### src/rtl/dmem_loader.sv
// dmem_loader: program RAM with byte-stream boot loader, NOP padding and CPU reset sequencing
module dmem_loader #(
    parameter int                ADDR_W   = 8,
    parameter int                DATA_W   = 8,
    parameter int                RST_HOLD = 4,
    parameter logic [DATA_W-1:0] FILL_VAL = 'h90
) (
    input  logic              clk,
    input  logic              rst,
    input  logic [DATA_W-1:0] in_data,
    input  logic              in_valid,
    input  logic              in_last,
    output logic              in_ready,
    input  logic              load_req,
    output logic              cpu_rst,
    input  logic [ADDR_W-1:0] cpu_addr,
    input  logic              cpu_R,
    input  logic              cpu_W,
    input  logic [DATA_W-1:0] cpu_wdata,
    output logic [DATA_W-1:0] cpu_rdata,
    output logic              load_done,
    output logic [ADDR_W:0]   prog_len,
    output logic              err_rw
);

    typedef enum logic [1:0] {LOAD, FILL, HOLD, RUN} state_t;

    state_t            state_q, state_d;
    logic [ADDR_W:0]   wr_ptr_q, wr_ptr_d, ptr_inc;
    logic [3:0]        hold_cnt_q, hold_cnt_d;
    logic [ADDR_W:0]   prog_len_q, prog_len_d;
    logic              err_rw_q, err_rw_d;
    logic              mem_we, at_top;
    logic [ADDR_W-1:0] mem_addr;
    logic [DATA_W-1:0] mem_wdata;
    logic [DATA_W-1:0] mem [2**ADDR_W];

    assign ptr_inc   = wr_ptr_q + (ADDR_W+1)'(1);
    assign at_top    = &wr_ptr_q[ADDR_W-1:0];
    assign in_ready  = state_q == LOAD;
    assign load_done = state_q == RUN;
    assign cpu_rst   = state_q != RUN;
    assign prog_len  = prog_len_q;
    assign err_rw    = err_rw_q;
    assign cpu_rdata = (load_done && !cpu_R) ? mem[cpu_addr] : '0;

    // next state and the single RAM write port shared by loader, filler and CPU
    always_comb begin
        state_d    = state_q;
        wr_ptr_d   = wr_ptr_q;
        hold_cnt_d = hold_cnt_q;
        prog_len_d = prog_len_q;
        err_rw_d   = err_rw_q;
        mem_we     = 1'b0;
        mem_addr   = wr_ptr_q[ADDR_W-1:0];
        mem_wdata  = in_data;
        unique case (state_q)
            LOAD: begin
                mem_we = in_valid;
                if (in_valid) begin
                    wr_ptr_d   = ptr_inc;
                    prog_len_d = ptr_inc;
                    if (at_top) begin
                        state_d  = HOLD;
                        wr_ptr_d = '0;
                    end else if (in_last) begin
                        state_d = FILL;
                    end
                end
            end
            FILL: begin
                mem_we    = 1'b1;
                mem_wdata = FILL_VAL;
                wr_ptr_d  = ptr_inc;
                if (at_top) begin
                    state_d  = HOLD;
                    wr_ptr_d = '0;
                end
            end
            HOLD: begin
                hold_cnt_d = hold_cnt_q + 4'd1;
                if (hold_cnt_q == 4'(RST_HOLD - 1)) begin
                    state_d    = RUN;
                    hold_cnt_d = '0;
                end
            end
            RUN: begin
                mem_we    = !cpu_W;
                mem_addr  = cpu_addr;
                mem_wdata = cpu_wdata;
                if (!cpu_R && !cpu_W) err_rw_d = 1'b1;
                if (load_req) begin
                    state_d    = LOAD;
                    wr_ptr_d   = '0;
                    err_rw_d   = 1'b0;
                    prog_len_d = '0;
                end
            end
            default: state_d = LOAD;
        endcase
    end

    // control registers, asynchronously reset
    always_ff @(posedge clk or posedge rst) begin
        if (rst) begin
            state_q    <= LOAD;
            wr_ptr_q   <= '0;
            hold_cnt_q <= '0;
            prog_len_q <= '0;
            err_rw_q   <= 1'b0;
        end else begin
            state_q    <= state_d;
            wr_ptr_q   <= wr_ptr_d;
            hold_cnt_q <= hold_cnt_d;
            prog_len_q <= prog_len_d;
            err_rw_q   <= err_rw_d;
        end
    end

    // RAM array, not reset; writes suppressed while reset is asserted
    always_ff @(posedge clk) begin
        if (mem_we && !rst) mem[mem_addr] <= mem_wdata;
    end

endmodule

### config.mk
export PLATFORM = asap7
export DESIGN_NAME = dmem_loader
export DESIGN_NICKNAME = d
export VERILOG_FILES = /design/src/rtl/dmem_loader.sv
export SDC_FILE = /design/constraint.sdc
export NUM_CORES = 2
export LEC_CHECK = 0
export ABC_AREA = 1
export CORE_MARGIN = 1
export CORE_UTILIZATION = 40
export CORNER = BC
export DETAILED_ROUTE_END_ITERATION = 10
export DONT_BUFFER_PORTS = 1
export HOLD_SLACK_MARGIN = 3.0
export MAX_ROUTING_LAYER = M5
export PLACE_DENSITY = 0.53
export SLEW_MARGIN = 20
export SYNTH_ARGS = -nofsm -noshare
export SYNTH_HDL_FRONTEND = slang
export SYNTH_SLANG_ARGS = --single-unit
### constraint.sdc
# times in ps, capacitances in fF
create_clock -name clk -period 580 [get_ports clk]
set_input_delay 58 -clock clk [delete_from_list [all_inputs] [get_ports clk]]
set_output_delay 58 -clock clk [all_outputs]
set_load 2 [all_outputs]
==> results.ini <==
[status]
outcome=finished, violations left
violations=max-slew violations, negative setup slack

[power_and_ir_drop]
p_leak_nw=1030
finalPower_mw=18.2
power_density_nw_per_um2=11200
ir_drop_mv=5.06

[route]
vias_per_cell=8.53
antenna_left=0
drt_iter0_markers=1887
m2Wirelength_mm=17.7
dr.pass1.iters=4
dr_total_vias=108183
route.detailed.drc=0
wl_mm=42.8
wl_m3_mm=21.0
wire_per_inst_um=3.37
dr_wl_m4_mm=3.30

[global_routing]
grt_max_degree=197
busiest_layer=M2
grt_pass1_vias=93990
gr-total-overflow=0
track_usage_pct=15.4
grt_use_m2_pct=29.2
grt.m4_usage_pct=2.12
use_m3_pct=24.7
grt_pass1_wl_mm=60.3

[sta]
setup_ws_ps=-1.14
relSlewSlack_pct=-1.55
tightest_slew_ps=325
period_needed_ps=581
maxSlewViolCount=14
skew_ps=16.3
fmax_ghz=1.72
tns_ps=-1.14
finalHoldViolCount=0
finalCritPeriodShare_pct=100
setup_viol=1
rsz0062_at_grt=true

[layout]
drive_above_1_share_pct=12.5
nNetsFinal=11922
diodes=0
layout_commonest_cell=AO21x1
final_cells=12676
syn_to_final_growth_pct=4.87
most-common-layout-cells=2545 x AO21x1, 2048 x DFFHQNx1, 1863 x OAI21x1

[clocking]
clockBufferDepth=4
cts_tree=done
numCtsBuffers=118
root_buffer=BUFx16f
cts.clk_slew.worst_paths_ps=17
clock_latency_ps=107
htreeDepth=3
cts.sinks=2073

[floorplanning]
ios=52
coreArea_um2=3840
die_w_um=64.2
fp.dieH_um=64.2
rows=229
die-area_um2=4120
start_util_pct=40.2

[yosys]
ys_warn_count=1
ys_seq_elements=2073
synth_seq_area_share_pct=39.3
avgSynthCellArea_um2=0.126
synth_area_um2=1550
synthCells=12290
ys_types=35

[setup_path]
crit_fanout=63
critical_path_class=input pin to output pin
crit_arrival_ps=523
cp-start-kind=input pin
end_kind=output pin
required_ps=522

[min_path]
min_path_type=input pin to flop

[placed_design]
dp.cells=12352
port_buffers=0
dp_hpwl_mm=27.3
place.gp.congestion=0.630

[run]
drv_cap=0

## registers in the layout, summed over array words and instances, names as in the netlist
signal,flops
mem,2048
prog_len,9
wr_ptr_q,9
hold_cnt_q,4
state_q,2
err_rw,1
## synthesized netlist by cell type, drive strengths merged
library cell     n  area (um^2)
OA22             1        0.146
AO22             1        0.131
OA21           447         45.6
AO21          2545          223
NOR2          1882          166
INV            989         43.4
AOI21          464         54.1
AND2            15         1.31
AOI221           1        0.204
OAI22            4        0.583
BUF           1144         90.9
OR4              1        0.102
XOR2             2        0.321
XNOR2            1        0.160
AO32             1        0.117
OAI21         1863          217
AOI211         110         19.2
AND3           181         15.8
DFFHQN        2048          597
NAND2          532         55.4
AOI22           12         1.75
OR2              1       0.0875
TIEHI            1       0.0437
DFFASRHQN       25         9.48
NOR3            19         3.05
## final timing paths
path | cells after the start | end | from | slack (ps)
max in group asynchronous | 7 | prog_len[3]$_DFFE_PP0P_ | rst | 516
worst max-delay path | 15 | cpu_rdata[1] | cpu_addr[0] | -1
worst min-delay path | 3 | mem[90][7]$_DFFE_PP_ | in_data[7] | 29
min in group asynchronous | 7 | prog_len[8]$_DFFE_PP0P_ | rst | 30
worst min register to register | 1 | mem[3][0]$_DFFE_PP_ | mem[3][0]$_DFFE_PP_ | 36
worst max register to register | 13 | mem[255][1]$_DFFE_PP_ | state_q[0]$_DFFE_PP0P_ | 67
## layout make-up
cell class | count | area [um^2]
Clock inverter | 39 | 4.13
Inverter | 989 | 43.6
Timing Repair Buffer | 601 | 77.0
Multi-Input combinational cell | 8083 | 805
Tap cell | 689 | 20.1
Clock buffer | 177 | 62.9
Fill cell | 18393 | 2220
Sequential cell | 2073 | 607
Tie cell | 25 | 1.09
## routing by layer
metal  up-vias  part of all wire (%)
M1       39790                     -
M2       62914                    41
M3        5117                    49
M4         362                   7.7
M5           0                   1.7
M6           0                     0
M7           -                     0
## critical path, stage by stage
cell and delay (ps):
BUFx24 34, BUFx24 38, BUFx24 23, BUFx24 46, BUFx3 25, BUFx10 26
AO21x1 25, AOI21x1 13, NOR2x1 11, OAI21x1 13, AOI21x1 13, OAI21x1 25
NOR2x1 21, OAI21x1 14, NOR2x1 16
## power breakdown
| part | leakage, nW | internal (mW) | switching (mW) |
|---|---|---|---|
| Sequential | 297 | 6.91 | 0.426 |
| Combinational | 661 | 1.82 | 3.65 |
| Clock | 67.1 | 3.29 | 2.11 |
## kinds of logic (layout without fill, tap and decap cells)
logic type | after synthesis | after routing | share of synthesized area (%)
and+or+nand+nor | 2631 | 2631 | 15.7
other | 1 | 25 | 0.00283
buffers and inverters | 2133 | 1806 | 8.69
xor gates and xnor gates | 3 | 3 | 0.0311
AOI/OAI and AO/OA | 5449 | 5449 | 36.4
DFF | 2073 | 2073 | 39.3
## timing repair
item                                   CTS  global route
hold buffers                            45             0
pin swaps                                0            24
setup buffers                            1            25
gates resized for setup                  1            31
endpoints found under the hold margin   66             0
setup endpoints to repair                8             8
gates cloned                             7            23
## metrics by stage
stage	hold WS [ps]	utilization [%]	area (um^2)	setup WS [ps]
final	29.1	42.2	1620	-1.14
after global routing	19.7	42.2	1620	-0.584
after CTS	3.78	41.9	1610	10.6
after detailed placement	35.6	40.0	1530	-51.2
after global placement	35.2	39.9	1530	-74.2
after floorplan	34.4	-	1550	248
Power figures use the tool's default switching activity.
